===== src/rtl/uart_tx_arbiter.sv =====
// ---------------------------------------------------------------------------
// uart_tx_arbiter
//   Round-robin sequencer sharing one UART Tx PISO core between NUM_REQ
//   requesters. A granted requester's byte and frame config are registered
//   onto the tx_* outputs. tx_send is then held until the core reports
//   completion. An idle gap of GAP_TICKS baud ticks follows each frame, and
//   done pulses for the requester that owned the frame.
//
//   Optional feature (macro UART_TX_ARB_TIMEOUT_EN):
//     A baud-tick watchdog runs in START/WAIT_DONE. When it reaches
//     TIMEOUT_TICKS the frame is aborted: tx_send drops, err pulses, and no
//     done pulse is issued. Without the macro err is constant 0.
//
// Ports
//   clk_i            system clock, rising edge
//   rst_ni           asynchronous active-low reset
//   baud_tick_i      1-clock pulse per baud period
//   req_i            level request per requester
//   req_data_i       byte per requester, slice i = [8i+7:8i]
//   req_cfg_i        per requester {parity_type[1:0], stop_bits, data_length}
//   grant_o          one-hot pulse: inputs latched, requester may change them
//   done_o           one-hot pulse: that requester's frame finished
//   busy_o           high whenever the sequencer is not idle
//   owner_o          index of current/last granted requester
//   tx_data_o, tx_parity_type_o, tx_stop_bits_o, tx_data_length_o
//                    frame contents/config to the Tx core
//   tx_send_o        send level to the Tx core
//   tx_active_i      Tx core transmitting
//   tx_done_i        Tx core idle/done (high while idle)
//   err_o            timeout abort pulse
// ---------------------------------------------------------------------------
module uart_tx_arbiter #(
  parameter int NUM_REQ       = 4,
  parameter int GAP_TICKS     = 2,
  parameter int TIMEOUT_TICKS = 24
) (
  input  logic                 clk_i,
  input  logic                 rst_ni,
  input  logic                 baud_tick_i,
  input  logic [NUM_REQ-1:0]   req_i,
  input  logic [8*NUM_REQ-1:0] req_data_i,
  input  logic [4*NUM_REQ-1:0] req_cfg_i,
  output logic [NUM_REQ-1:0]   grant_o,
  output logic [NUM_REQ-1:0]   done_o,
  output logic                 busy_o,
  output logic [2:0]           owner_o,
  output logic [7:0]           tx_data_o,
  output logic [1:0]           tx_parity_type_o,
  output logic                 tx_stop_bits_o,
  output logic                 tx_data_length_o,
  output logic                 tx_send_o,
  input  logic                 tx_active_i,
  input  logic                 tx_done_i,
  output logic                 err_o
);

  typedef enum logic [2:0] {
    S_IDLE  = 3'd0,
    S_LOAD  = 3'd1,
    S_START = 3'd2,
    S_WAIT  = 3'd3,
    S_GAP   = 3'd4
  } state_e;

  localparam logic [NUM_REQ-1:0] REQ_ONE  = NUM_REQ'(1);
  localparam logic [2:0]         PTR_INIT = 3'(NUM_REQ - 1);
  localparam logic [3:0]         GAP_LAST = 4'((GAP_TICKS == 0) ? 0 : GAP_TICKS - 1);

  state_e               state_q, state_d;
  logic [2:0]           ptr_q, ptr_d, owner_q, owner_d;
  logic [NUM_REQ-1:0]   grant_q, grant_d, done_q, done_d;
  logic                 busy_q, busy_d, send_q, send_d, err_q, err_d;
  logic [7:0]           tx_data_q, tx_data_d;
  logic [3:0]           tx_cfg_q, tx_cfg_d;
  logic [3:0]           gap_q;
  logic                 pick_found_s;
  logic [2:0]           pick_idx_s;
  logic                 fin_s, gap_end_s, timeout_s, in_tx_s;
  logic [8*NUM_REQ-1:0] data_sh_s;
  logic [4*NUM_REQ-1:0] cfg_sh_s;

  assign fin_s     = tx_done_i & ~tx_active_i;
  assign in_tx_s   = (state_q == S_START) || (state_q == S_WAIT);
  assign data_sh_s = req_data_i >> {owner_q, 3'b000};
  assign cfg_sh_s  = req_cfg_i >> {owner_q, 2'b00};
  // GAP_TICKS=0 leaves GAP on the very next clock regardless of baud ticks.
  assign gap_end_s = (GAP_TICKS == 0) ? 1'b1 : (baud_tick_i && (gap_q == GAP_LAST));

`ifdef UART_TX_ARB_TIMEOUT_EN
  localparam int           TW      = $clog2(TIMEOUT_TICKS + 1);
  localparam logic [TW-1:0] TO_LAST = TW'(TIMEOUT_TICKS - 1);
  logic [TW-1:0] to_q;

  assign timeout_s = baud_tick_i && (to_q == TO_LAST);

  // Watchdog: cleared on LOAD, counts baud ticks while a frame is in flight.
  always_ff @(posedge clk_i or negedge rst_ni) begin
    if (!rst_ni) begin
      to_q <= '0;
    end else if (state_q == S_LOAD) begin
      to_q <= '0;
    end else if (in_tx_s && baud_tick_i && !timeout_s) begin
      to_q <= to_q + TW'(1);
    end
  end
`else
  assign timeout_s = 1'b0;
`endif

  // Round-robin search: first set request after the pointer, with wrap.
  always_comb begin : arb_search
    logic [2:0] cand;
    logic       hit;
    pick_found_s = 1'b0;
    pick_idx_s   = ptr_q;
    cand         = 3'd0;
    hit          = 1'b0;
    for (int k = 1; k <= NUM_REQ; k++) begin
      cand         = 3'((int'(ptr_q) + k) % NUM_REQ);
      hit          = |(req_i & (REQ_ONE << cand));
      pick_idx_s   = (!pick_found_s && hit) ? cand : pick_idx_s;
      pick_found_s = pick_found_s | hit;
    end
  end

  // State register.
  always_ff @(posedge clk_i or negedge rst_ni) begin
    if (!rst_ni) begin
      state_q <= S_IDLE;
    end else begin
      state_q <= state_d;
    end
  end

  // Next-state logic; a clean finish wins over a simultaneous timeout.
  always_comb begin
    state_d = state_q;
    case (state_q)
      S_IDLE:  state_d = pick_found_s ? S_LOAD : S_IDLE;
      S_LOAD:  state_d = S_START;
      S_START: begin
        if (timeout_s) begin
          state_d = S_GAP;
        end else if (tx_active_i) begin
          state_d = S_WAIT;
        end else begin
          state_d = S_START;
        end
      end
      S_WAIT:  state_d = (fin_s || timeout_s) ? S_GAP : S_WAIT;
      S_GAP:   state_d = gap_end_s ? S_IDLE : S_GAP;
      default: state_d = S_IDLE;
    endcase
  end

  // Output/datapath next values; everything below is registered.
  always_comb begin
    grant_d   = {NUM_REQ{1'b0}};
    done_d    = {NUM_REQ{1'b0}};
    err_d     = 1'b0;
    busy_d    = (state_d != S_IDLE);
    // send rises one clock after START is entered and drops on leaving WAIT.
    send_d    = in_tx_s && ((state_d == S_START) || (state_d == S_WAIT));
    owner_d   = owner_q;
    ptr_d     = ptr_q;
    tx_data_d = tx_data_q;
    tx_cfg_d  = tx_cfg_q;
    case (state_q)
      S_IDLE: begin
        if (pick_found_s) begin
          owner_d = pick_idx_s;
          ptr_d   = pick_idx_s;
        end else begin
          owner_d = owner_q;
          ptr_d   = ptr_q;
        end
      end
      S_LOAD: begin
        grant_d   = REQ_ONE << owner_q;
        tx_data_d = data_sh_s[7:0];
        tx_cfg_d  = cfg_sh_s[3:0];
      end
      S_START: err_d = timeout_s;
      S_WAIT: begin
        if (fin_s) begin
          done_d = REQ_ONE << owner_q;
        end else begin
          err_d = timeout_s;
        end
      end
      default: err_d = 1'b0;
    endcase
  end

  // Output and datapath registers.
  always_ff @(posedge clk_i or negedge rst_ni) begin
    if (!rst_ni) begin
      grant_q   <= {NUM_REQ{1'b0}};
      done_q    <= {NUM_REQ{1'b0}};
      err_q     <= 1'b0;
      busy_q    <= 1'b0;
      send_q    <= 1'b0;
      owner_q   <= 3'd0;
      ptr_q     <= PTR_INIT;
      tx_data_q <= 8'h00;
      tx_cfg_q  <= 4'b0001;
    end else begin
      grant_q   <= grant_d;
      done_q    <= done_d;
      err_q     <= err_d;
      busy_q    <= busy_d;
      send_q    <= send_d;
      owner_q   <= owner_d;
      ptr_q     <= ptr_d;
      tx_data_q <= tx_data_d;
      tx_cfg_q  <= tx_cfg_d;
    end
  end

  // Gap counter: only ticks sampled while already in GAP count.
  always_ff @(posedge clk_i or negedge rst_ni) begin
    if (!rst_ni) begin
      gap_q <= 4'd0;
    end else if (state_q != S_GAP) begin
      gap_q <= 4'd0;
    end else if (baud_tick_i) begin
      gap_q <= gap_q + 4'd1;
    end
  end

  assign grant_o          = grant_q;
  assign done_o           = done_q;
  assign err_o            = err_q;
  assign busy_o           = busy_q;
  assign owner_o          = owner_q;
  assign tx_send_o        = send_q;
  assign tx_data_o        = tx_data_q;
  assign tx_parity_type_o = tx_cfg_q[3:2];
  assign tx_stop_bits_o   = tx_cfg_q[1];
  assign tx_data_length_o = tx_cfg_q[0];

endmodule


===== config.mk =====
export PLATFORM = ihp-sg13g2
export DESIGN_NAME = uart_tx_arbiter
export DESIGN_NICKNAME = d
export VERILOG_FILES = /design/src/rtl/uart_tx_arbiter.sv
export SDC_FILE = /design/constraint.sdc
export NUM_CORES = 1
export LEC_CHECK = 0
export BUFFER_PORTS_ARGS = -buffer_cell sg13g2_buf_4
export CORE_MARGIN = 18
export CORE_UTILIZATION = 43
export DETAILED_ROUTE_END_ITERATION = 12
export HOLD_SLACK_MARGIN = 0.03
export PLACE_DENSITY = 0.78
export SLEW_MARGIN = 15
export SYNTH_ARGS = -nofsm -noshare
export SYNTH_HDL_FRONTEND = slang
export SYNTH_SLANG_ARGS = --single-unit

===== constraint.sdc =====
create_clock -name clk_i -period 1.7 [get_ports clk_i]
set_input_delay 0.085 -clock clk_i [delete_from_list [all_inputs] [get_ports clk_i]]
set_output_delay 0.085 -clock clk_i [all_outputs]
set_load 0.02 [all_outputs]

==> results of run 1 <==
[critical path, delay by kind of cell (launching register included)]
kind	cells	cell delay, ns
buffers and inverters	1	0.24
multiplexers	1	0.21
AND/OR/NAND/NOR	2	0.31
flip-flops	1	0.23
[cell usage after synthesis]
| library cell | n |
|---|---|
| sg13g2_dfrbpq_1 | 33 |
| sg13g2_nor2_1 | 17 |
| sg13g2_mux2_1 | 12 |
| sg13g2_mux4_1 | 12 |
| sg13g2_a21oi_1 | 7 |
| sg13g2_nand2_1 | 7 |
| sg13g2_nand2b_1 | 6 |
| sg13g2_o21ai_1 | 6 |
| sg13g2_and2_1 | 4 |
| sg13g2_buf_2 | 4 |
| sg13g2_inv_1 | 4 |
| sg13g2_buf_1 | 3 |
| sg13g2_nor3_1 | 3 |
| sg13g2_or2_1 | 3 |
| sg13g2_xnor2_1 | 3 |
| sg13g2_xor2_1 | 3 |
| sg13g2_nand3b_1 | 2 |
| sg13g2_nand4_1 | 2 |
| sg13g2_a21o_1 | 1 |
| sg13g2_a221oi_1 | 1 |
| sg13g2_buf_4 | 1 |
| sg13g2_buf_8 | 1 |
| sg13g2_nand3_1 | 1 |
| sg13g2_nor2_2 | 1 |
| sg13g2_nor2b_1 | 1 |
| sg13g2_nor4_1 | 1 |
| sg13g2_nor4_2 | 1 |
| sg13g2_or3_1 | 1 |
| sg13g2_or4_1 | 1 |
| sg13g2_tielo | 1 |
[logic make-up (layout without fill, tap and decap cells)]
family | after synthesis | in the layout | synth area share
AOI/OAI and AO/OA | 15 | 15 | 0.0468
xor gates and xnor gates | 6 | 6 | 0.0281
muxes | 24 | 24 | 0.217
DFF | 33 | 33 | 0.521
buffers and inverters | 13 | 111 | 0.0380
other | 1 | 2 | 0.00234
and+or+nand+nor | 51 | 51 | 0.147
[worst paths after layout]
| path | slack, ns | from | depth (start not counted) | end |
|---|---|---|---|---|
| setup / recovery | 0.60 | state_q[2]$_DFF_PN0_ | 4 | tx_data_o[3]$_DFFE_PN0P_ |
| hold / removal | 0.06 | baud_tick_i | 3 | gap_q[0]$_DFFE_PN0P_ |
| setup reg to reg | 0.60 | state_q[2]$_DFF_PN0_ | 4 | tx_data_o[3]$_DFFE_PN0P_ |
| hold reg to reg | 0.31 | tx_cfg_q[0]$_DFFE_PN1P_ | 2 | tx_cfg_q[0]$_DFFE_PN1P_ |
| max in group asynchronous | 1.17 | rst_ni | 3 | gap_q[0]$_DFFE_PN0P_ |
| min in group asynchronous | 0.07 | rst_ni | 1 | tx_data_o[2]$_DFFE_PN0P_ |
[metal layers]
layer	GRT usage	part of all wire
Metal2	0.168	0.55
Metal5	0	0
Metal3	0.0992	0.45
Metal4	0	0.0015
[power by group]
| part | switching [mW] | internal, mW |
|---|---|---|
| logic | 0.455 | 0.758 |
| registers | 0.154 | 1.41 |
| clock network | 0.189 | 0.206 |
| total | 0.797 | 2.37 |
[state kept, by name, indices dropped and copies added, names as in the netlist, 2 cells and up]
| register | cells |
|---|---|
| tx_data_o | 8 |
| state_q | 3 |
| owner_o | 2 |
| tx_cfg_q | 4 |
| gap_q | 4 |
| done_o | 4 |
| grant_o | 4 |
| ptr_q | 2 |
[metrics by stage]
step | setup slack [ns] | area (um^2) | hold slack [ns]
2_1_floorplan | 0.701 | 3110 | 0.182
4_1_cts | 0.587 | 4440 | 0.0591
3_3_place_gp | 0.629 | 4270 | 0.289
6_report | 0.599 | 4440 | 0.0599
5_1_grt | 0.504 | 4440 | 0.0507
3_5_place_dp | 0.586 | 4270 | 0.287
[final cells by class]
type                            count  area, um^2
Clock buffer                        9         131
Tie cell                            2        14.5
Multi-Input combinational cell     96        1360
Timing Repair Buffer               91        1260
Inverter                            4        21.8
Sequential cell                    33        1620
Fill cell                         340        2580
Clock inverter                      7        38.1
==> metrics.md, run 1 <==
| Metric | Value |
|---|---|
| Outcome | finished, final reports clean |
| Grt total ovfl | 0 |
| Cells after Synth | 143 |
| Maximum count of clock buffers along a single path | 2 |
| Share of cells above drive strength 1 | 0.384 |
| Setup Viol. Count Final | 0 |
| Clock tree root buffer cell | sg13g2_buf_4 |
| Number of cells in the design after placement | 226 |
| All-Layer GR Usage | 0.0648 |
| Most frequent cells in the layout | sg13g2_buf_4 (89), sg13g2_dfrbpq_1 (33), sg13g2_nor2_1 (17), sg13g2_mux4_1 (12), sg13g2_mux2_1 (12) |
| Setup repair after global routing missed its margin | no |
| Leak Pwr | 200 nW |
| Power consumption | approximately 3.2 mW |
| Number of antenna cells inserted | 0 |
| Clock transition time at the flip-flop clock pins of the worst setup and hold paths | 0.04 ns |
| Sum of net half-perimeters after detailed placement | around 5500 um |
| Count of non-filler cells in the finished layout | around 240 |
| Maximum number of pins on one net before global-route repair | 9 |
| Port bufs | 80 |
| Setup Skew | approximately 0.0077 ns |
| Total of warnings raised by yosys | 1 |
| Cts bufs inserted | 9 |
| Slew Limit Headroom | 0.864 |
| Routed Metal3 length | approximately 2900 um |
| Total routed wire length on the Metal2 layer | around 3500 um |
| FF+latch count, synth | 33 |
| Final-layout setup total negative slack | 0 ns |
| Slew at the pin with the worst max-slew slack | roughly 0.34 ns |
| First-iteration detailed-routing DRC count | 43 |
| Setup Fix Bufs, Post-CTS | 0 |
| Peak supply drop | roughly 2.6 mV |
| Leading area contributor after synthesis | sg13g2_dfrbpq_1 |
| Number of rows in the core area | 22 |
| Effective utilization at floorplan | 0.442 |
| Number of top-level design ports | 83 |
| FMAX | between 900 and 1000 MHz |
| Sequential share of the synthesized area | 0.521 |
| Element type at the critical path start | flop |
| Drt via density | ~5.5 |
| Antenna violations before repair | 0 |
| Critical path, cell by cell | nor2_1 > and2_1 > buf_1 > mux2_1 |
| Number of vias after detailed routing | around 1300 |
| ANT nets after route | 0 |
| Net count of the finished layout | about 290 |
| Nature of the critical path endpoint | flop |
| Top-area cell type share of the netlist area | 0.521 |
| Average wire length per cell after detail routing | between 20 and 30 um |
| Cell at the slowest stage of the critical path | sg13g2_buf_1 |
| Average cell area after synthesis | approximately 22 um^2 |
| Count of unique library cells instantiated by Yosys | 30 |
| Most common library cell in the layout ignoring fill and taps | sg13g2_buf_4 |
| Final Cycle Share | 0.648 |
| Full die area | 14600 um^2 |
| WL Metal4 | 10 um |
| Data arrival at the endpoint of the critical path | 1.21 ns |
| Power density of the placed cells | around 710 nW/um^2 |
| Slowest cell delay on critical path | 0.24 ns |
| Clk sink count | 33 |
| Signed area change from the synthesized netlist to the final layout | 43.1% |
| Leading cell types by total area after synthesis | sg13g2_dfrbpq_1 (52%), sg13g2_mux4_1 (15%), sg13g2_mux2_1 (7.0%) |
| Total of max-cap violations | 0 |
| Count of endpoints failing hold in the final timing report | 0 |
| Crit path time final | 1.10 ns |
| Startpoint-to-endpoint class of the critical path | flop to flop |
| Cell Area, Synth | 3100 um^2 |
| H-tree depth | 3 |
| CP Data Required Time | about 1.8 ns |
| Largest driver fanout on the critical path | 8 |
| Worst hold path class | primary input to flop |
| Number of DRC violations after detailed routing | 0 |
| Tap Cells | 0 |
| First-pass GRT wire length | around 10000 um |
| Die height | 121 um |
| Horizontal die dimension | between 100 and 150 um |
| # hold bufs at CTS | 0 |
| Drt first pass iters | 4 |
| Number of global-route vias before repair | between 1000 and 1500 |
| Total Wirelength | 6470 um |
| Final core occ | 0.632 |
| Worst skew pair latency | between 0.2 and 0.25 ns |
| Clock tree from TritonCTS | built |
| Max-fanout violation count | 0 |
| Final max-slew violation count | 0 |
| Routability Congestion | around 0.54 |
| Post-cts gate resize count | 0 |
| Area of the core region | around 7000 um^2 |
No activity file was read; power rests on OpenSTA's default activity.
==> inputs of run 2 (changes only) <==
==> constraint.sdc (replaced) <==
create_clock -name clk_i -period 1.07 [get_ports clk_i]
set_input_delay 0.0535 -clock clk_i [delete_from_list [all_inputs] [get_ports clk_i]]
set_output_delay 0.0535 -clock clk_i [all_outputs]
set_load 0.02 [all_outputs]
==> run 2 against run 1 <==
Net effect:
- fmax grew 12%
- utilization rose by 0.88 points
- final cell count increased by 2.1%
- count of clock-buffer cells in the layout did not move
- sequential share of layout area decreased by 0.50 points
- via count rose by 0.98%
- largest cell class unchanged
- highest routed layer is now Metal5
==> metrics.md, run 2 (synthesis gave the netlist of run 1 again) <==
| Metric | Value |
|---|---|
| Busiest metal layer after global routing | Metal2 |
| Family of cells with the greatest summed delay on the critical path | compound AO/OA/AOI/OAI gates |
| Final Cycle Share | 0.915 |
| Number of top-level design ports | between 80 and 90 |
| Setup Fix Bufs, Post-CTS | 0 |
| Setup repair after global routing missed its margin | no |
| Die height | 121 um |
| Critical path, cell by cell | nand2b_1 > a21oi_1 > a221oi_1 > xnor2_1 > mux2_1 |
| Cts bufs inserted | 9 |
| Post-cts gate resize count | 0 |
| Effective utilization at floorplan | 0.442 |
| Number of DRC violations after detailed routing | 0 |
| Buffering stage count on the worst path with inverters included | 0 |
| Power density of the placed cells | roughly 1100 nW/um^2 |
| Seq. cell area | approximately 1600 um^2 |
| Maximum count of clock buffers along a single path | 2 |
| Nature of the critical path endpoint | flop |
| Clk sink count | 33 |
| Crit path time final | approximately 0.98 ns |
| Grt total ovfl | 0 |
| Worst hold path class | primary input to flop |
| Average wire length per cell after detail routing | 26.3 um |
| First-pass GRT wire length | 10100 um |
| Fraction of Metal2 tracks used by global routing | 0.167 |
| CP Data Required Time | ~1.2 ns |
| Global routing usage on Metal4 | 0 |
| Area of the multi-input gates | approximately 1400 um^2 |
| Setup Viol. Count Final | 0 |
| Drt first pass iters | 4 |
| Peak supply drop | 8.42 mV |
| Number of rows in the core area | 22 |
| Number of antenna cells inserted | 0 |
| Setup Skew | between 0.002 and 0.0025 ns |
| Area of the core region | between 7000 and 8000 um^2 |
| Routability Congestion | approximately 0.53 |
| Slew Limit Headroom | 0.910 |
| Total Wirelength | approximately 6500 um |
| Antenna violations before repair | 0 |
| Slew at the pin with the worst max-slew slack | roughly 0.23 ns |
| Full die area | 14600 um^2 |
| Port bufs | 80 |
| Share of cells above drive strength 1 | 0.381 |
| Max reg flops | 8 |
| Final max-slew violation count | 0 |
| Startpoint-to-endpoint class of the critical path | flop to flop |
| Count of endpoints failing hold in the final timing report | 0 |
| Total of max-cap violations | 0 |
| Net count of the finished layout | 299 |
| All-Layer GR Usage | 0.0654 |
| FMAX | between 1000 and 1500 MHz |
| Slowest cell delay on critical path | around 0.25 ns |
| Number of global-route vias before repair | between 1500 and 2000 |
| Horizontal die dimension | roughly 120 um |
| Largest driver fanout on the critical path | 8 |
| Tap Cells | 0 |
| ANT nets after route | 0 |
| Clock transition time at the flip-flop clock pins of the worst setup and hold paths | approximately 0.040 ns |
| Worst skew pair latency | ~0.22 ns |
| Number of vias after detailed routing | approximately 1300 |
| Maximum number of pins on one net before global-route repair | 9 |
| Clock tree root buffer cell | sg13g2_buf_4 |
| Power consumption | approximately 5.1 mW |
| First-iteration detailed-routing DRC count | 30 |
| Most common library cell in the layout ignoring fill and taps | sg13g2_buf_4 |
| Fillcell total | 342 |
| Leak Pwr | 195 nW |
| Element type at the critical path start | flop |
| Signed area change from the synthesized netlist to the final layout | 45.1% |
| Sum of net half-perimeters after detailed placement | 5520 um |
| Outcome | finished, final reports clean |
| H-tree depth | 3 |
| Clock tree from TritonCTS | built |
| Most frequent cells in the layout | sg13g2_buf_4 (90), sg13g2_dfrbpq_1 (33), sg13g2_nor2_1 (17), sg13g2_mux4_1 (12), sg13g2_mux2_1 (12) |
| Drt via density | between 5 and 6 |
| Max-fanout violation count | 0 |
| Final-layout setup total negative slack | 0 ns |
| Cell at the slowest stage of the critical path | sg13g2_dfrbpq_1 |
| Metal3 track demand over resource | 0.102 |
| # hold bufs at CTS | 1 |
| Data arrival at the endpoint of the critical path | between 1 and 1.5 ns |
[run 2: layer usage]
metal | vias up | routed length (um) | share of wire
Metal1 | 744 | - | -
Metal2 | 585 | 3530 | 0.54
Metal3 | 13 | 2890 | 0.45
Metal4 | 2 | 54 | 0.0083
Metal5 | - | 9 | 0.0014
[run 2: path summary, 6_finish.rpt]
path,from,to,slack (ns),depth (start not counted)
max,ptr_q[1]$_DFFE_PN1P_,owner_o[0]$_DFFE_PN0P_,0.09,5
min,tx_active_i,state_q[0]$_DFF_PN0_,0.09,3
max reg2reg,ptr_q[1]$_DFFE_PN1P_,owner_o[0]$_DFFE_PN0P_,0.09,5
min reg2reg,tx_cfg_q[0]$_DFFE_PN1P_,tx_cfg_q[0]$_DFFE_PN1P_,0.31,2
max in group asynchronous,rst_ni,tx_data_o[4]$_DFFE_PN0P_,0.37,3
min in group asynchronous,rst_ni,tx_data_o[2]$_DFFE_PN0P_,0.41,2
[run 2: worst reg2reg max path: cells and delay by family (launching register included)]
| family | cells | stage delay (ns) |
|---|---|---|
| AO/OA/AOI/OAI | 2 | 0.27 |
| XOR/XNOR | 1 | 0.13 |
| flip-flops | 1 | 0.25 |
| multiplexers | 1 | 0.11 |
| AND/OR/NAND/NOR | 1 | 0.11 |
[run 2: layout make-up]
type	count	share of cell area
inverters	4	0.00483
clock inverters	7	0.00846
repair buffers	96	0.293
flip-flops and latches	33	0.359
multi-input cells	96	0.302
tie cells	2	0.00322
clock buffers	9	0.0290
[run 2: where the power goes]
part | switching, mW | total, mW | internal, mW
registers | 0.205 | 2.45 | 2.24
clock network | 0.287 | 0.614 | 0.327
logic | 0.779 | 2.01 | 1.23
[run 2: metrics by stage]
stage	util	hold slack (ns)	instance area, um^2	instances	worst slack (ns)
after CTS	0.639	0.0328	4490	246	0.0961
after global placement	0.613	0.253	4300	229	0.144
after detailed placement	0.613	0.251	4300	229	0.108
after floorplan	-	0.151	3110	144	0.0714
after global routing	0.641	0.0830	4510	247	0.0178
final	0.641	0.0892	4510	247	0.0906
==> inputs of run 3 (changes only) <==
--- a/config.mk
+++ b/config.mk
@@ -5,12 +5,13 @@
 export SDC_FILE = /design/constraint.sdc
 export NUM_CORES = 1
 export LEC_CHECK = 0
+export ABC_AREA = 1
 export BUFFER_PORTS_ARGS = -buffer_cell sg13g2_buf_4
 export CORE_MARGIN = 18
 export CORE_UTILIZATION = 43
 export DETAILED_ROUTE_END_ITERATION = 12
 export HOLD_SLACK_MARGIN = 0.03
-export PLACE_DENSITY = 0.78
+export PLACE_DENSITY = 0.75
 export SLEW_MARGIN = 15
 export SYNTH_ARGS = -nofsm -noshare
 export SYNTH_HDL_FRONTEND = slang
==> run 3 against run 2 <==
Net effect:
- the flow now finishes with violations (negative setup slack)
- sequential share of layout area decreased by 5.3 points
- count of clock-buffer cells in the layout unchanged
- sequential power about the same
- largest cell class is now multi-input combinational cells
- largest power group is now combinational cells
- highest routed layer is now Metal4
==> metrics.md, run 3 <==
| Metric | Value |
|---|---|
| Max reg flops | 8 |
| Final max-slew violation count | 0 |
| Setup Viol. Count Final | 1 |
| Clock tree root buffer cell | sg13g2_buf_4 |
| Hold Path Cell Cnt | 4 |
| Total routed wire length on the Metal2 layer | a little over 4000 um |
| Max-fanout violation count | 0 |
| Total of max-cap violations | 0 |
| Routed Metal3 length | between 4000 and 5000 um |
| Leading cell types by total area after synthesis | sg13g2_dfrbpq_1 (43%), sg13g2_nand2_1 (15%), sg13g2_nor2_1 (6.0%) |
| FF-to-FF path depth | 12 |
| Net count of the finished layout | approximately 440 |
| Cell Area, Synth | roughly 3800 um^2 |
| Final std cell area, no fill | around 5300 um^2 |
| Slew at the pin with the worst max-slew slack | just under 0.2 ns |
| Number of vias after detailed routing | a little over 2000 |
| First-iteration detailed-routing DRC count | 77 |
| Most frequent cells in the layout | sg13g2_buf_4 (90), sg13g2_nand2_1 (78), sg13g2_inv_1 (32), sg13g2_dfrbpq_1 (31), sg13g2_nor2_1 (30) |
| H-tree depth | 3 |
| First-pass GRT wire length | around 13000 um |
| Average cell area after synthesis | approximately 14 um^2 |
| Sum of net half-perimeters after detailed placement | 7100 um |
| All-Layer GR Usage | 0.0706 |
| Number of antenna cells inserted | 0 |
| Drt via density | 5.17 |
| CP Data Required Time | between 1 and 1.5 ns |
| Area of the core region | 8450 um^2 |
| Setup Skew | ~0.0047 ns |
| Routability Congestion | ~0.47 |
| Leak Pwr | 234 nW |
| Commonest cells in the netlist | sg13g2_nand2_1 (80), sg13g2_dfrbpq_1 (33), sg13g2_nor2_1 (31) |
| Average wire length per cell after detail routing | between 20 and 25 um |
| Violations in the final reports | negative setup slack |
| ANT nets after route | 0 |
| Maximum count of clock buffers along a single path | 2 |
| Power density of the placed cells | between 1000 and 1500 nW/um^2 |
| Clk sink count | 33 |
| Number of DRC violations after detailed routing | 0 |
| Most frequent cell after synthesis | sg13g2_nand2_1 |
| Signed area change from the synthesized netlist to the final layout | 40.8% |
| Number of rows in the core area | 24 |
| Maximum number of pins on one net before global-route repair | 9 |
| Grt total ovfl | 0 |
| Drt first pass iters | 4 |
| Crit path time final | between 1 and 1.5 ns |
| Setup repair after global routing missed its margin | yes |
| Total of warnings raised by yosys | 1 |
| Power consumption | ~6.0 mW |
| Cts bufs inserted | 9 |
| Primary FF master, synth | sg13g2_dfrbpq_1 |
| Antenna violations before repair | 0 |
| Top-area cell type share of the netlist area | 0.430 |
| Leading area contributor after synthesis | sg13g2_dfrbpq_1 |
| Clock transition time at the flip-flop clock pins of the worst setup and hold paths | 0.04 ns |
| Worst-case setup margin in the final layout | -0.0315 ns |
| Die height | between 100 and 150 um |
| Tap Cells | 0 |
| Port bufs | 80 |
| Worst hold path class | primary input to flop |
| Element type at the critical path start | flop |
| Slew Limit Headroom | 0.921 |
| Worst skew pair latency | 0.22 ns |
| Nature of the critical path endpoint | flop |
| Cells after Synth | about 270 |
| Number of top-level design ports | 83 |
| Count of unique library cells instantiated by Yosys | 29 |
| Share of cells above drive strength 1 | 0.342 |
| Most common library cell in the layout ignoring fill and taps | sg13g2_buf_4 |
| Instance area after placement | about 5000 um^2 |
| Final Cycle Share | 1.03 |
| WL Metal4 | around 120 um |
| Count of endpoints failing hold in the final timing report | 0 |
| Number of global-route vias before repair | 2090 |
| Effective utilization at floorplan | 0.445 |
| FF+latch count, synth | 33 |
| Full die area | approximately 17000 um^2 |
| Horizontal die dimension | approximately 130 um |
| Clock tree from TritonCTS | built |
| Total Wirelength | 8480 um |
| Largest driver fanout on the critical path | 6 |
| Sequential share of the synthesized area | 0.430 |
| Startpoint-to-endpoint class of the critical path | flop to flop |
| Outcome | complete, but fails checks |
| Peak supply drop | roughly 25 mV |
| Data arrival at the endpoint of the critical path | 1.21 ns |
| FMAX | about 900 MHz |
==> run 3: kinds of logic (layout without fill, tap and decap cells) <==
group / after synthesis / after routing / synth area share
other: 1 / 2 / 0.00193
flip-flops: 33 / 33 / 0.430
XOR/XNOR: 2 / 2 / 0.00773
AND/OR/NAND/NOR: 178 / 178 / 0.395
buffers and inverters: 41 / 159 / 0.0917
AO/OA/AOI/OAI: 7 / 7 / 0.0198
multiplexers: 11 / 11 / 0.0531
==> run 3: what timing repair did <==
item | CTS | global route
hold buffers | 2 | 0
gates resized for setup | 4 | 10
setup buffers | 0 | 2
endpoints found under the hold margin | 4 | 0
endpoints found under the setup margin | 6 | 13
pin swaps | 0 | 8
==> run 3: cell type report <==
| class | count | area, um^2 |
|---|---|---|
| fill | 467 | 3160 |
| multi-input combinational | 198 | 1800 |
| sequential | 33 | 1620 |
| timing repair buffer | 113 | 1500 |
| inverter | 30 | 187 |
| clock buffer | 9 | 131 |
| clock inverter | 7 | 38.1 |
| tie | 2 | 14.5 |
==> run 3: path summary, 6_finish.rpt <==
| check | from | endpoint | slack [ns] |
|---|---|---|---|
| setup / recovery | ptr_q[0]$_DFFE_PN1P_ | ptr_q[1]$_DFFE_PN1P_ | -0.03 |
| hold / removal | req_cfg_i[12] | tx_cfg_q[0]$_DFFE_PN1P_ | 0.08 |
| setup reg to reg | ptr_q[0]$_DFFE_PN1P_ | ptr_q[1]$_DFFE_PN1P_ | -0.03 |
| hold reg to reg | gap_q[3]$_DFFE_PN0P_ | gap_q[3]$_DFFE_PN0P_ | 0.31 |
| max in group asynchronous | rst_ni | tx_cfg_q[3]$_DFFE_PN0P_ | 0.33 |
| min in group asynchronous | rst_ni | tx_cfg_q[0]$_DFFE_PN1P_ | 0.40 |
==> run 3: layer usage <==
metal | track usage | up-vias | part of all wire
Metal5 | 0 | - | 0
Metal1 | - | 1118 | -
Metal4 | 0 | 0 | 0.015
Metal2 | 0.164 | 882 | 0.48
Metal3 | 0.123 | 27 | 0.50
==> run 3: per-stage QoR <==
step                std cells  setup slack, ns  utilization  hold slack [ns]  TNS (ns)
floorplan                 274            0.105            -            0.151         0
global placement          372         -0.00660        0.592            0.250   -0.0113
detailed placement        372          -0.0517        0.592            0.255    -0.173
CTS                       390          0.00724        0.619           0.0664         0
global route              392           -0.119        0.627           0.0573    -0.380
finish                    392          -0.0315        0.627           0.0780   -0.0315
==> run 3: where the power goes <==
part	internal [mW]	switching, mW
combinational	1.38	1.56
clock	0.327	0.305
sequential	2.28	0.194
==> run 3: critical path: stages, from the launching register on <==
cell and delay, ns:
sg13g2_dfrbpq_2 0.23, sg13g2_buf_8 0.10, sg13g2_inv_8 0.03, sg13g2_nand3_1 0.05, sg13g2_nand2_2 0.06, sg13g2_nor2_2 0.08, sg13g2_buf_1 0.09, sg13g2_nand2_1 0.05
sg13g2_nand2_1 0.05, sg13g2_nand2_1 0.06, sg13g2_nor2_1 0.09, sg13g2_nor2_2 0.06, sg13g2_nor2_2 0.04
